This run uses the ASAP7 PDK with modified .lib files. The gates' delay, capacitance and power values were changed, so the results differ from those of the original ASAP7. The other PDK files (.lef, .gds, wire RC) are unchanged.

<file path="config.mk">
export PLATFORM = asap7
export DESIGN_NAME = bus_slave_mem
export DESIGN_NICKNAME = d
export VERILOG_FILES = /design/src/rtl/bus_pkg.sv /design/src/rtl/bus_slave_ram.sv /design/src/rtl/bus_slave_mem.sv
export SDC_FILE = /design/constraint.sdc
export NUM_CORES = 1
export LEC_CHECK = 0
export BUFFER_PORTS_ARGS = -buffer_cell BUFx2_ASAP7_75t_R
export CAP_MARGIN = 5
export CORE_MARGIN = 1.2
export CORE_UTILIZATION = 60
export CORNER = WC
export CTS_CLUSTER_SIZE = 14
export DETAILED_ROUTE_END_ITERATION = 6
export PLACE_DENSITY_LB_ADDON = 0.08
export SLEW_MARGIN = 20
export SYNTH_ARGS = -nofsm -noshare
export SYNTH_HDL_FRONTEND = slang
export SYNTH_SLANG_ARGS = --single-unit
export WC_NLDM_LIB_FILES = /design/modified/asap7sc7p5t_AO_RVT_SS_nldm_211120.lib /design/modified/asap7sc7p5t_INVBUF_RVT_SS_nldm_220122.lib /design/modified/asap7sc7p5t_OA_RVT_SS_nldm_211120.lib /design/modified/asap7sc7p5t_SIMPLE_RVT_SS_nldm_211120.lib /design/modified/asap7sc7p5t_SEQ_RVT_SS_nldm_220123.lib
</file>
<file path="constraint.sdc">
# times in ps, capacitances in fF
create_clock -name clock -period 1010 [get_ports clock]
set_clock_uncertainty 5 [all_clocks]
set_input_delay 50.5 -clock clock [delete_from_list [all_inputs] [get_ports clock]]
set_output_delay 50.5 -clock clock [all_outputs]
set_load 5 [all_outputs]
</file>
<file path="src/rtl/bus_pkg.sv">
// Types and helpers shared by the bus master FSM and the memory slave.
package bus_pkg;

    localparam int ADDR_W_DEF = 4;
    localparam int DATA_W_DEF = 32;
    localparam int LEN_W_DEF  = 4;

    typedef enum logic [1:0] {
        IDLE     = 2'd0,
        WR_BURST = 2'd1,
        RD_WAIT  = 2'd2,
        RD_BURST = 2'd3
    } slave_state_t;

    // A zero length field still moves one beat.
    function automatic logic [31:0] beat_count(input logic [31:0] len);
        return (len == 32'd0) ? 32'd1 : len;
    endfunction

endpackage

</file>
<file path="src/rtl/bus_slave_ram.sv">
// Simple dual-port RAM: one write port, one registered read port, no reset.
module bus_slave_ram #(
    parameter int ADDR_W = 4,
    parameter int DATA_W = 32
) (
    input  logic              clock,
    input  logic              i_we,
    input  logic [ADDR_W-1:0] i_waddr,
    input  logic [DATA_W-1:0] i_wdata,
    input  logic              i_re,
    input  logic [ADDR_W-1:0] i_raddr,
    output logic [DATA_W-1:0] o_rdata
);

    logic [DATA_W-1:0] r_mem [2**ADDR_W];
    logic [DATA_W-1:0] r_q;

    always_ff @(posedge clock) begin
        if (i_we) r_mem[i_waddr] <= i_wdata;
        if (i_re) r_q <= r_mem[i_raddr];
    end

    assign o_rdata = r_q;

endmodule

</file>
<file path="src/rtl/bus_slave_mem.sv">
// Burst memory slave: FSM, beat/latency counters, wrapping address incrementer.
// Optional error reporting (io_err) enabled by defining BUS_SLAVE_ERR_EN.
module bus_slave_mem
    import bus_pkg::*;
#(
    parameter int ADDR_W = ADDR_W_DEF,
    parameter int DATA_W = DATA_W_DEF,
    parameter int LEN_W  = LEN_W_DEF,
    parameter int RD_LAT = 1
) (
    input  logic              clock,
    input  logic              reset,
    input  logic              io_wr,
    input  logic              io_rd,
    input  logic [ADDR_W-1:0] io_address,
    input  logic [LEN_W-1:0]  io_length,
    input  logic [DATA_W-1:0] io_wdata,
    output logic              io_ready,
    output logic [DATA_W-1:0] io_rdata,
    output logic              io_rddatavalid,
    output logic              io_busy
`ifdef BUS_SLAVE_ERR_EN
    ,
    output logic              io_err
`endif
);

    slave_state_t      r_state, w_state_nxt;
    logic [ADDR_W-1:0] r_addr, w_addr_nxt;
    logic [LEN_W-1:0]  r_beats, w_beats_nxt;
    logic [LEN_W-1:0]  r_cnt, w_cnt_nxt;
    logic [2:0]        r_lat, w_lat_nxt;
    logic              r_ready, w_ready_nxt;
    logic              r_rdv, w_rdv_nxt;
    logic              r_rd_gate;
    logic              w_we, w_re;
    logic [ADDR_W-1:0] w_beat_addr;
    logic [DATA_W-1:0] w_ram_q;

    // Beat address wraps naturally in ADDR_W bits.
    assign w_beat_addr = r_addr + ADDR_W'(r_cnt);

    always_comb begin
        w_state_nxt = r_state;
        w_addr_nxt  = r_addr;
        w_beats_nxt = r_beats;
        w_cnt_nxt   = r_cnt;
        w_lat_nxt   = r_lat;
        w_ready_nxt = 1'b0;
        w_rdv_nxt   = 1'b0;
        w_we        = 1'b0;
        w_re        = 1'b0;
        case (r_state)
            IDLE: begin
                if (io_wr || io_rd) begin
                    w_addr_nxt  = io_address;
                    w_beats_nxt = LEN_W'(beat_count(32'(io_length)));
                    w_cnt_nxt   = '0;
                    w_lat_nxt   = '0;
                    w_ready_nxt = 1'b1;
                    w_state_nxt = io_wr ? WR_BURST : RD_WAIT;
                end
            end
            WR_BURST: begin
                if (!io_wr) begin
                    w_state_nxt = IDLE;
                end else begin
                    w_we = 1'b1;
                    if (r_cnt == r_beats - LEN_W'(1)) begin
                        w_state_nxt = IDLE;
                    end else begin
                        w_cnt_nxt   = r_cnt + LEN_W'(1);
                        w_ready_nxt = 1'b1;
                    end
                end
            end
            RD_WAIT: begin
                // The ready cycle counts as lat 0; the RAM read for beat 0 is
                // issued on the last wait cycle so data lands with rddatavalid.
                if (r_lat == 3'(RD_LAT)) begin
                    w_re        = 1'b1;
                    w_cnt_nxt   = r_cnt + LEN_W'(1);
                    w_rdv_nxt   = 1'b1;
                    w_state_nxt = RD_BURST;
                end else begin
                    w_lat_nxt = r_lat + 3'd1;
                end
            end
            RD_BURST: begin
                if (r_cnt == r_beats) begin
                    w_state_nxt = IDLE;
                end else begin
                    w_re      = 1'b1;
                    w_cnt_nxt = r_cnt + LEN_W'(1);
                    w_rdv_nxt = 1'b1;
                end
            end
            default: w_state_nxt = IDLE;
        endcase
    end

    always_ff @(posedge clock) begin
        if (reset) begin
            r_state   <= IDLE;
            r_addr    <= '0;
            r_beats   <= '0;
            r_cnt     <= '0;
            r_lat     <= '0;
            r_ready   <= 1'b0;
            r_rdv     <= 1'b0;
            r_rd_gate <= 1'b0;
        end else begin
            r_state   <= w_state_nxt;
            r_addr    <= w_addr_nxt;
            r_beats   <= w_beats_nxt;
            r_cnt     <= w_cnt_nxt;
            r_lat     <= w_lat_nxt;
            r_ready   <= w_ready_nxt;
            r_rdv     <= w_rdv_nxt;
            r_rd_gate <= r_rd_gate | w_rdv_nxt;
        end
    end

    bus_slave_ram #(.ADDR_W(ADDR_W), .DATA_W(DATA_W)) u_ram (
        .clock   (clock),
        .i_we    (w_we & ~reset),
        .i_waddr (w_beat_addr),
        .i_wdata (io_wdata),
        .i_re    (w_re & ~reset),
        .i_raddr (w_beat_addr),
        .o_rdata (w_ram_q)
    );

    // RAM output register has no reset; mask it until the first read beat.
    assign io_rdata       = r_rd_gate ? w_ram_q : '0;
    assign io_ready       = r_ready;
    assign io_rddatavalid = r_rdv;
    assign io_busy        = (r_state != IDLE);

`ifdef BUS_SLAVE_ERR_EN
    logic w_cmd_err;
    logic r_err, r_err_seen;

    assign w_cmd_err = (r_state == IDLE) && (io_wr || io_rd) &&
                       ((io_wr && io_rd) || (io_length == '0));

    always_ff @(posedge clock) begin
        if (reset) begin
            r_err      <= 1'b0;
            r_err_seen <= 1'b0;
        end else begin
            r_err_seen <= r_err_seen | w_cmd_err;
            r_err      <= w_cmd_err | ((r_err_seen | w_cmd_err) && (w_state_nxt == IDLE));
        end
    end

    assign io_err = r_err;
`endif

endmodule

</file>
<file path="asap7_excerpts/config.mk">
# Excerpt of asap7/config.mk
# The design's config.mk overrides what is set with ?=.
export DONT_USE_CELLS          = *x1p*_ASAP7* *xp*_ASAP7*
export DONT_USE_CELLS          += SDF* ICG*
export IO_PLACER_H             ?= M4
export IO_PLACER_V             ?= M5
export PLACE_DENSITY ?= 0.60
export MIN_ROUTING_LAYER       ?= M2
export MIN_CLK_ROUTING_LAYER   ?= M4
export MAX_ROUTING_LAYER       ?= M7
</file>
<file path="asap7_excerpts/tech.lef">
# Excerpt of asap7/lef/asap7_tech_1x_201209.lef
LAYER M1
  TYPE ROUTING ;
  DIRECTION VERTICAL ;
  PITCH 0.036 ;
  WIDTH 0.018 ;
END M1
LAYER M2
  TYPE ROUTING ;
  DIRECTION HORIZONTAL ;
  WIDTH 0.018 ;
  PITCH 0.045 0.036 ;
END M2
LAYER M3
  TYPE ROUTING ;
  DIRECTION VERTICAL ;
  PITCH 0.036 ;
  WIDTH 0.018 ;
END M3
LAYER M4
  TYPE ROUTING ;
  DIRECTION HORIZONTAL ;
  PITCH 0.048 ;
  WIDTH 0.024 ;
END M4
LAYER M5
  TYPE ROUTING ;
  DIRECTION VERTICAL ;
  PITCH 0.048 ;
  WIDTH 0.024 ;
END M5
LAYER M6
  TYPE ROUTING ;
  DIRECTION HORIZONTAL ;
  PITCH 0.064 ;
  WIDTH 0.032 ;
END M6
LAYER M7
  TYPE ROUTING ;
  DIRECTION VERTICAL ;
  PITCH 0.064 ;
  WIDTH 0.032 ;
  TYPE ROUTING ;
  DIRECTION VERTICAL ;
END M7
# Excerpt of asap7/lef/asap7sc7p5t_28_R_1x_220121a.lef
SITE asap7sc7p5t
  CLASS CORE ;
  SIZE 0.054 BY 0.270 ;
END asap7sc7p5t
</file>
<file path="asap7_excerpts/setRC.tcl">
# Excerpt of asap7/setRC.tcl
# kohm/um and fF/um, for estimates until the routed wires are extracted.
set_layer_rc -layer M2 -resistance 4.62311E-02 -capacitance 1.84542E-01
set_layer_rc -layer M3 -resistance 3.63251E-02 -capacitance 1.53955E-01
set_layer_rc -layer M4 -resistance 2.03083E-02 -capacitance 1.89434E-01
set_layer_rc -layer M5 -resistance 1.93005E-02 -capacitance 1.71593E-01
set_layer_rc -layer M6 -resistance 1.18619E-02 -capacitance 1.76146E-01
set_layer_rc -layer M7 -resistance 1.25311E-02 -capacitance 1.47030E-01
set_wire_rc -signal -resistance 3.23151E-02 -capacitance 1.73323E-01
set_wire_rc -clock -resistance 5.13971E-02 -capacitance 1.44549E-01
</file>
<file path="asap7_excerpts/modified/cells.lib">
/* modified .lib (not the original values) */
/* Excerpt of the modified library that the flow read. Cells: for some kinds of gate, the type with
   the most instances after synthesis. It also covers part of the worst setup path after synthesis.
   Some of that path's arcs have their delay table, with only the index points near the path's slews
   and loads. Where several tables fit an arc's edges, the slowest sets its delay; tables that set
   no delay on this path are left out. Further tables are examples, with their first few index
   points only. Units and nominal conditions, the same in each file, are given once. Other cells,
   attributes and tables are omitted. */
/* /design/modified/asap7sc7p5t_AO_RVT_SS_nldm_211120.lib (modified) */
library (asap7sc7p5t_AO_RVT_SS_nldm_211120) {
  delay_model : table_lookup;
  capacitive_load_unit (1,ff);
  leakage_power_unit : "1pW";
  time_unit : "1ps";
  voltage_unit : "1V";
  input_threshold_pct_fall : 50;
  input_threshold_pct_rise : 50;
  nom_voltage : 0.63;
  output_threshold_pct_fall : 50;
  output_threshold_pct_rise : 50;
  slew_lower_threshold_pct_fall : 10;
  slew_lower_threshold_pct_rise : 10;
  slew_upper_threshold_pct_fall : 90;
  slew_upper_threshold_pct_rise : 90;
  lu_table_template (delay_template_7x7_x1) {
    variable_1 : input_net_transition;
    variable_2 : total_output_net_capacitance;
  }
  power_lut_template (power_template_7x7_x1) {
    variable_1 : input_transition_time;
    variable_2 : total_output_net_capacitance;
  }
  cell (AO21x1_ASAP7_75t_R) {
    area : 0.08748;
    leakage_power () {
      value : 606.317;
    }
    pin (Y) {
      direction : output;
      function : "(A1 * A2) + (B)";
      max_capacitance : 46.08;
      timing () {
        related_pin : "A1";
        timing_sense : positive_unate;
        timing_type : combinational;
        cell_rise (delay_template_7x7_x1) {
          index_1 ("5, 10");
          index_2 ("0.72, 1.44, 2.88");
          values ( \
            "23.7945, 28.8578, 38.1864", \
            "25.0121, 30.0784, 39.4057" \
          );
        }
      }
      internal_power () {
        related_pin : "B";
        when : "(!A1 * !A2)";
        rise_power (power_template_7x7_x1) {
          index_1 ("5, 10");
          index_2 ("0.72, 1.44");
          values ( \
            "0.101558, 0.104889", \
            "0.0986161, 0.102077" \
          );
        }
      }
    }
    pin (A1) {
      direction : input;
      capacitance : 0.519651;
    }
    pin (A2) {
      direction : input;
      capacitance : 0.533535;
    }
    pin (B) {
      direction : input;
      capacitance : 0.534432;
    }
  }
}
/* /design/modified/asap7sc7p5t_INVBUF_RVT_SS_nldm_220122.lib (modified) */
library (asap7sc7p5t_INVBUF_RVT_SS_nldm_211120) {
  lu_table_template (delay_template_7x7_x1) {
    variable_1 : input_net_transition;
    variable_2 : total_output_net_capacitance;
  }
  cell (BUFx2_ASAP7_75t_R) {
    area : 0.0729;
    leakage_power () {
      value : 1357.85;
    }
    pin (Y) {
      direction : output;
      function : "A";
      max_capacitance : 92.16;
      timing () {
        related_pin : "A";
        timing_sense : positive_unate;
        timing_type : combinational;
        cell_fall (delay_template_7x7_x1) {
          index_1 ("80, 160");
          index_2 ("2.88, 5.76");
          values ( \
            "69.5032, 79.636", \
            "88.1538, 98.8178" \
          );
        }
      }
    }
    pin (A) {
      direction : input;
      capacitance : 0.51663;
    }
  }
  cell (INVx1_ASAP7_75t_R) {
    area : 0.04374;
    leakage_power () {
      value : 452.581;
    }
    pin (Y) {
      direction : output;
      function : "!A";
      max_capacitance : 46.08;
      timing () {
        related_pin : "A";
        timing_sense : negative_unate;
        timing_type : combinational;
        cell_fall (delay_template_7x7_x1) {
          index_1 ("80, 160");
          index_2 ("0.72, 1.44");
          values ( \
            "20.1064, 26.7716", \
            "27.2084, 36.4119" \
          );
        }
      }
    }
    pin (A) {
      direction : input;
      capacitance : 0.769759;
    }
  }
}
/* /design/modified/asap7sc7p5t_OA_RVT_SS_nldm_211120.lib (modified) */
library (asap7sc7p5t_OA_RVT_SS_nldm_211120) {
  lu_table_template (delay_template_7x7_x1) {
    variable_1 : input_net_transition;
    variable_2 : total_output_net_capacitance;
  }
  cell (OA21x2_ASAP7_75t_R) {
    area : 0.10206;
    leakage_power () {
      value : 973.315;
    }
    pin (Y) {
      direction : output;
      function : "(A1 * B) + (A2 * B)";
      max_capacitance : 92.16;
      timing () {
        related_pin : "B";
        timing_sense : positive_unate;
        timing_type : combinational;
        when : "(A1 * !A2)";
        cell_fall (delay_template_7x7_x1) {
          index_1 ("20, 40, 80");
          index_2 ("1.44, 2.88");
          values ( \
            "40.7097, 46.7277", \
            "50.0065, 56.0815", \
            "63.6883, 70.1302" \
          );
        }
      }
    }
    pin (A1) {
      direction : input;
      capacitance : 0.528395;
    }
    pin (A2) {
      direction : input;
      capacitance : 0.559212;
    }
    pin (B) {
      direction : input;
      capacitance : 0.547556;
    }
  }
}
/* /design/modified/asap7sc7p5t_SIMPLE_RVT_SS_nldm_211120.lib (modified) */
library (asap7sc7p5t_SIMPLE_RVT_SS_nldm_211120) {
  lu_table_template (delay_template_7x7_x1) {
    variable_1 : input_net_transition;
    variable_2 : total_output_net_capacitance;
  }
  power_lut_template (power_template_7x7_x1) {
    variable_1 : input_transition_time;
    variable_2 : total_output_net_capacitance;
  }
  cell (AND2x2_ASAP7_75t_R) {
    area : 0.08748;
    leakage_power () {
      value : 1129.23;
    }
    pin (Y) {
      direction : output;
      function : "(A * B)";
      max_capacitance : 92.16;
      timing () {
        related_pin : "A";
        timing_sense : positive_unate;
        timing_type : combinational;
        cell_rise (delay_template_7x7_x1) {
          index_1 ("5, 10, 20");
          index_2 ("1.44, 2.88");
          values ( \
            "30.3148, 36.3933", \
            "31.8425, 37.9179", \
            "34.6488, 40.7054" \
          );
        }
      }
    }
    pin (A) {
      direction : input;
      capacitance : 0.581745;
    }
    pin (B) {
      direction : input;
      capacitance : 0.637504;
    }
  }
  cell (FAx1_ASAP7_75t_R) {
    area : 0.20412;
    leakage_power () {
      value : 1465.78;
    }
    pin (CON) {
      direction : output;
      function : "(!A * !B) + (!A * !CI) + (!B * !CI)";
      max_capacitance : 46.08;
    }
    pin (SN) {
      direction : output;
      function : "(A * B * !CI) + (A * !B * CI) + (!A * B * CI) + (!A * !B * !CI)";
      max_capacitance : 46.08;
      timing () {
        related_pin : "CI";
        timing_sense : non_unate;
        timing_type : combinational;
        cell_rise (delay_template_7x7_x1) {
          index_1 ("20, 40, 80");
          index_2 ("2.88, 5.76");
          values ( \
            "159.423, 269.632", \
            "169.18, 278.413", \
            "186.587, 296.534" \
          );
        }
      }
    }
    pin (A) {
      direction : input;
      capacitance : 1.64779;
    }
    pin (B) {
      direction : input;
      capacitance : 1.80297;
    }
    pin (CI) {
      direction : input;
      capacitance : 1.36818;
    }
  }
  cell (NAND2x1_ASAP7_75t_R) {
    area : 0.08748;
    leakage_power () {
      value : 744.527;
    }
    pin (Y) {
      direction : output;
      function : "(!A) + (!B)";
      max_capacitance : 46.08;
      timing () {
        related_pin : "A";
        timing_sense : negative_unate;
        timing_type : combinational;
        cell_rise (delay_template_7x7_x1) {
          index_1 ("5, 10, 20");
          index_2 ("0.72, 1.44, 2.88");
          values ( \
            "20.6818, 27.2397, 40.0792", \
            "22.9535, 29.5678, 42.4605", \
            "27.8414, 34.4155, 47.3087" \
          );
        }
      }
    }
    pin (A) {
      direction : input;
      capacitance : 1.21162;
    }
    pin (B) {
      direction : input;
      capacitance : 1.21102;
    }
  }
  cell (NOR2x1_ASAP7_75t_R) {
    area : 0.08748;
    leakage_power () {
      value : 500.436;
    }
    pin (Y) {
      direction : output;
      function : "(!A * !B)";
      max_capacitance : 46.08;
      timing () {
        related_pin : "A";
        timing_sense : negative_unate;
        timing_type : combinational;
        cell_fall (delay_template_7x7_x1) {
          index_1 ("160, 320");
          index_2 ("2.88, 5.76");
          values ( \
            "84.9624, 112.434", \
            "118.346, 156.469" \
          );
        }
      }
      internal_power () {
        related_pin : "B";
        rise_power (power_template_7x7_x1) {
          index_1 ("5, 10, 20");
          index_2 ("0.72, 1.44");
          values ( \
            "0.173691, 0.176219", \
            "0.169034, 0.172066", \
            "0.165277, 0.167744" \
          );
        }
      }
    }
    pin (A) {
      direction : input;
      capacitance : 1.14705;
    }
    pin (B) {
      direction : input;
      capacitance : 1.1659;
    }
  }
  cell (OR5x1_ASAP7_75t_R) {
    area : 0.11664;
    leakage_power () {
      value : 427.75;
    }
    pin (Y) {
      direction : output;
      function : "(A) + (B) + (C) + (D) + (E)";
      max_capacitance : 46.08;
      timing () {
        related_pin : "D";
        timing_sense : positive_unate;
        timing_type : combinational;
        cell_fall (delay_template_7x7_x1) {
          index_1 ("10, 20, 40");
          index_2 ("0.72, 1.44");
          values ( \
            "81.271, 89.4207", \
            "83.5146, 91.6626", \
            "87.3001, 95.4415" \
          );
        }
      }
    }
    pin (A) {
      direction : input;
      capacitance : 0.5845;
    }
    pin (B) {
      direction : input;
      capacitance : 0.526034;
    }
    pin (C) {
      direction : input;
      capacitance : 0.524165;
    }
    pin (D) {
      direction : input;
      capacitance : 0.525714;
    }
    pin (E) {
      direction : input;
      capacitance : 0.570721;
    }
  }
  cell (XNOR2x2_ASAP7_75t_R) {
    area : 0.16038;
    leakage_power () {
      value : 1836.78;
    }
    pin (Y) {
      direction : output;
      function : "(A * B) + (!A * !B)";
      max_capacitance : 92.16;
      timing () {
        related_pin : "A";
        timing_sense : positive_unate;
        timing_type : combinational;
        when : "B";
        cell_rise (delay_template_7x7_x1) {
          index_1 ("5, 10, 20");
          index_2 ("1.44, 2.88");
          values ( \
            "38.3488, 45.4261", \
            "39.9403, 47.0201", \
            "43.077, 50.1439" \
          );
        }
      }
    }
    pin (A) {
      direction : input;
      capacitance : 0.884147;
    }
    pin (B) {
      direction : input;
      capacitance : 0.841615;
    }
  }
}
/* /design/modified/asap7sc7p5t_SEQ_RVT_SS_nldm_220123.lib (modified) */
library (asap7sc7p5t_SEQ_RVT_SS_nldm_220123) {
  lu_table_template (delay_template_7x7) {
    variable_1 : input_net_transition;
    variable_2 : total_output_net_capacitance;
  }
  power_lut_template (passive_power_template_7x1) {
    variable_1 : input_transition_time;
  }
  cell (DFFHQNx1_ASAP7_75t_R) {
    area : 0.2916;
    leakage_power () {
      value : 2329.7;
    }
    pin (QN) {
      direction : output;
      function : "IQN";
      max_capacitance : 46.08;
      timing () {
        related_pin : "CLK";
        timing_sense : non_unate;
        timing_type : rising_edge;
        cell_fall (delay_template_7x7) {
          index_1 ("5, 10, 20");
          index_2 ("0.72, 1.44, 2.88, 5.76");
          values ( \
            "71.701, 80.3416, 93.9426, 113.744", \
            "73.5864, 82.2225, 95.8371, 115.644", \
            "77.35, 85.9861, 99.5908, 119.406" \
          );
        }
      }
    }
    pin (CLK) {
      direction : input;
      capacitance : 0.446638;
      internal_power () {
        when : "(!D * !QN)";
        fall_power (passive_power_template_7x1) {
          index_1 ("5, 10, 20");
          values ( \
            "0.726596, 0.72321, 0.716614" \
          );
        }
      }
    }
    pin (D) {
      direction : input;
      capacitance : 0.524726;
    }
    ff (IQN,IQNN) {
      clocked_on : "CLK";
      next_state : "!D";
    }
  }
}
</file>
Results with the modified .lib:
# Cells and area after synthesis, for the excerpt's cell types
[synth_cells_by_type] cell_type="DFFHQNx1" n=564 area_um2=164.462
[synth_cells_by_type] cell_type="NOR2x1" n=556 area_um2=48.639
[synth_cells_by_type] cell_type="AO21x1" n=517 area_um2=45.227
[synth_cells_by_type] cell_type="INVx1" n=176 area_um2=7.698
[synth_cells_by_type] cell_type="OA21x2" n=164 area_um2=16.738
[synth_cells_by_type] cell_type="NAND2x1" n=139 area_um2=12.160
[synth_cells_by_type] cell_type="BUFx2" n=135 area_um2=9.842
[synth_cells_by_type] cell_type="OR5x1" n=33 area_um2=3.849
[synth_cells_by_type] cell_type="AND2x2" n=27 area_um2=2.362
[synth_cells_by_type] cell_type="XNOR2x2" n=8 area_um2=1.283
[synth_cells_by_type] cell_type="FAx1" n=2 area_um2=0.408
[synth_cells_by_type] cell_type="other types (25)" n=437 area_um2=58.276
[synth_cells_by_type] cell_type="total" n=2758 area_um2=370.944

# Worst setup path after synthesis, arc by arc
# No wires, ideal clock.
[synth_launch] path_kind="register to register" launch_clk_at_ps=0.0
[synth_arcs] cell_type="DFFHQNx1" pins="CLK -> QN" edge_in_out="rise -> fall" in_slew_ps=0.0 fanout=2 load_fF=1.90 cell_delay_ps=82.8 t_out_ps=82.8
[synth_arcs] cell_type="BUFx6f" pins="A -> Y" edge_in_out="fall -> fall" in_slew_ps=46.6 fanout=10 load_fF=8.88 cell_delay_ps=54.4 t_out_ps=137.2
[synth_arcs] cell_type="OR2x2" pins="B -> Y" edge_in_out="fall -> fall" in_slew_ps=28.5 fanout=1 load_fF=1.37 cell_delay_ps=47.4 t_out_ps=184.6
[synth_arcs] cell_type="FAx1" pins="CI -> CON" edge_in_out="fall -> rise" in_slew_ps=21.2 fanout=1 load_fF=0.77 cell_delay_ps=45.9 t_out_ps=230.5
[synth_arcs] cell_type="INVx1" pins="A -> Y" edge_in_out="rise -> fall" in_slew_ps=99.0 fanout=1 load_fF=1.37 cell_delay_ps=28.3 t_out_ps=258.8
[synth_arcs] cell_type="FAx1" pins="CI -> SN" edge_in_out="fall -> rise" in_slew_ps=30.5 fanout=4 load_fF=3.39 cell_delay_ps=184.0 t_out_ps=442.8
[synth_arcs] cell_type="NOR2x1" pins="A -> Y" edge_in_out="rise -> fall" in_slew_ps=235.1 fanout=9 load_fF=3.83 cell_delay_ps=111.3 t_out_ps=554.1
[synth_arcs] cell_type="BUFx2" pins="A -> Y" edge_in_out="fall -> fall" in_slew_ps=117.0 fanout=10 load_fF=4.55 cell_delay_ps=84.1 t_out_ps=638.3
[synth_arcs] cell_type="OA211x2" pins="C -> Y" edge_in_out="fall -> fall" in_slew_ps=41.5 fanout=1 load_fF=0.53 cell_delay_ps=86.1 t_out_ps=724.4
[synth_arcs] cell_type="OR5x1" pins="D -> Y" edge_in_out="fall -> fall" in_slew_ps=26.6 fanout=1 load_fF=0.54 cell_delay_ps=82.7 t_out_ps=807.1
[synth_arcs] cell_type="OA21x2" pins="B -> Y" edge_in_out="fall -> fall" in_slew_ps=27.7 fanout=1 load_fF=0.52 cell_delay_ps=40.4 t_out_ps=847.5
[synth_path_end] arrival_ps=847.5 required_time_ps=994.2 slack_ps=146.6

Results with the modified .lib:
==> results.md <==
* Status: complete, no violations
* Setup TNS at 0 ps
* IO Count at 79
* RSZ-0062 raised after global routing: false
* Main flop type after synthesis: DFFHQNx1
* Critical path data arrival time at approximately 1100 ps
* CP Cell Sequence: OR2x2 > FAx1 > INVx1 > FAx1 > BUFx2 > BUFx2 > BUFx2 > AND2x2 > BUFx2 > OA211x2 > OR5x1 > OA21x2
* Die Wd at 27.3 um
* Synth warn at 1
* Layout cell share with drive strength beyond 1 at a little under a quarter
* CTS buffer count at 46
* Crit path kind: flip-flop to flip-flop
* Cells after synthesis at 2,758
* Port bufs at 78
* Critical Path Max Stage Delay at around 110 ps
* FFs w/ async S/R, synth at 0%
* Cell mode on critical path: BUFx2
* FF+latch count, synth at 564
* Tot GR Track Use at 12.7%
* Sequential share of the synthesized area at 44.3%
* Tightest Pin Transition at 251 ps
* Clk buf depth at 3
* Iteration-0 DRC Markers at 512
* Gpl congestion at 0.562
* Max-slew violations at 0
* CTS Root Cell: BUFx8
* CP max FO at 18
* Final Critical Period at 941 ps
* Leakage power at 2.86 uW
* Slowest cell on the critical path: DFFHQNx1
* Final worst path period share at 93.2%
* TritonCTS clock tree: done
* Total Wirelength at between 7000 and 8000 um
* Max-Cap Viols at 0
* # nets final at 2,857
* Height of the die at 27.3 um
* Syn nets at 2,804
* Setup crit end kind: flip-flop
* Die Area at around 740 sq um
* FMAX at around 1.1 GHz
* Vias per inst at 8.04
* Worst-case vdd ir drop at approximately 2.0 mV
* Top delay family on crit path: buffers and inverters
* Largest cells by area after synthesis: DFFHQNx1, NOR2x1, AO21x1
* P per Cell Area at 6390 nW/um^2
* Placeable Area at 609 sq um
* Largest net degree at the start of global routing at between 80 and 90
* Post-DRT Antenna Nets at 0
* Post-route DRC at 0
* Htree depth at 2
* Crit path required time at 1167 ps
* First-pass GRT wire length at 11,900 um
* Synthesized cell area at 371 sq um
* DR vias at between 20,000 and 25,000
* Clock slew at reported path FFs at 27 ps
* CP startpoint kind: flip-flop
* Final hold violation count at 0
* Diodes inserted at 0
* Headroom to the max-slew limit at between 20 and 25%
* Commonest cells post-synth: DFFHQNx1, NOR2x1, AO21x1, INVx1, OA21x2
* Yosys cell types at 36
* Post-synthesis to final-layout area growth at 4.32%
* Initial Utilization at 60.9%
* Min-Delay Path Class: input port to flip-flop
* Most common cell in the netlist: DFFHQNx1
* Final setup vio count at 0
* Clock Latency Late Sink at approximately 180 ps
* Mean Syn Cell Area at 0.134 sq um
* Fin util at between 60% and 70%
* Grt ovf at 0
* Worst R2R Setup Slack at 69 ps
* Fillcell total at slightly above 3,000
* Synth area leader: DFFHQNx1
* Post-synth top area share at 44.3%
* DR pass1 iterations at 7
* Number of clock sinks at ~560
* Dpl hpwl at 4860 um
* Core Rows at 91
* Crit path buf inv count at 5
* WL/cell at between 2 and 3 um
* Number of global-route vias before repair at 21,304
cell families (layout without fill, tap and decap cells):
family / Yosys count / after routing / share of synthesized area (%)
adders and majority gates: 2 / 2 / 0.110
buffers and inverters: 435 / 497 / 9.53
AOI/OAI and AO/OA: 960 / 960 / 26.6
and+or+nand+nor: 786 / 786 / 19.0
xor gates and xnor gates: 11 / 11 / 0.480
DFF: 564 / 564 / 44.3
stage by stage:
stage                     hold WS [ps]  area [sq um]  setup WS (ps)  std cells  power, uW
final                             7.29           387           68.7       3002       2470
after floorplan                   56.8           371            147       2758       2040
after global routing              1.09           387           48.0       3002       2530
after global placement             110           364           21.1       2847       2070
after detailed placement           111           364           90.8       2850       2080
after CTS                         1.54           386           71.8       3000       2470
final timing paths:
check | from | to | depth (start not counted)
worst min-delay path | io_wdata[25] | u_ram.r_mem[9][25] | 4
worst min register to register | u_ram.r_mem[1][0] | u_ram.r_mem[1][0] | 2
worst max register to register | r_addr[0] | u_ram.o_rdata[3] | 12
worst max-delay path | r_addr[0] | u_ram.o_rdata[3] | 12
cells in the final DEF (no fill, tap or decap), types with 42 or more instances in the layout:
cell type and instances:
DFFHQNx1 563, INVx1 175, OA21x2 164, AO21x1 517, BUFx2 202, NAND2x1 139
AOI22x1 128, BUFx16f 42, OA211x2 141, NOR2x1 556
routing by layer:
metal / wire length (um) / GRT usage, % / vias to the layer above
M7: 0 / 0 / -
M6: 0 / 0 / 0
M5: 125 / 1.77 / 0
M4: 801 / 2.30 / 129
M3: 3820 / 25.8 / 1371
M2: 3250 / 31.8 / 13337
M1: - / - / 9313
report_power, final:
part / switching (uW) / internal [uW] / total [uW]
Sequential: 144 / 1300 / 1440
Clock: 187 / 230 / 418
Combinational: 260 / 355 / 616
Total: 591 / 1880 / 2470
registers in the layout (all words and copies together) (netlist names):
name            flops
io_ready            1
r_state             2
u_ram.o_rdata      32
r_addr              4
r_rd_gate           1
r_beats             4
io_rddatavalid      1
r_lat               3
r_cnt               4
u_ram.r_mem       512
worst min-delay path: cells and delay by family:
kind	cells	cell delay, ps
buffers and inverters	3	122
AOI/OAI and AO/OA	1	43
final cells by class:
class,instances,area [sq um],area share (%)
well taps,182,5.31,1.37
multi-input cells,1759,171,44.2
repair buffers,264,22.9,5.93
clock inverters,2,0.437,0.113
inverters,176,7.71,1.99
flip-flops and latches,564,164,42.5
clock buffers,55,14.9,3.86
what timing repair did:
action                                 4_1_cts  5_1_grt
setup buffers                                0        0
hold buffers                                93        0
gates resized for setup                      0        0
endpoints found under the hold margin      529        0
(Power assumes the default switching activity.)
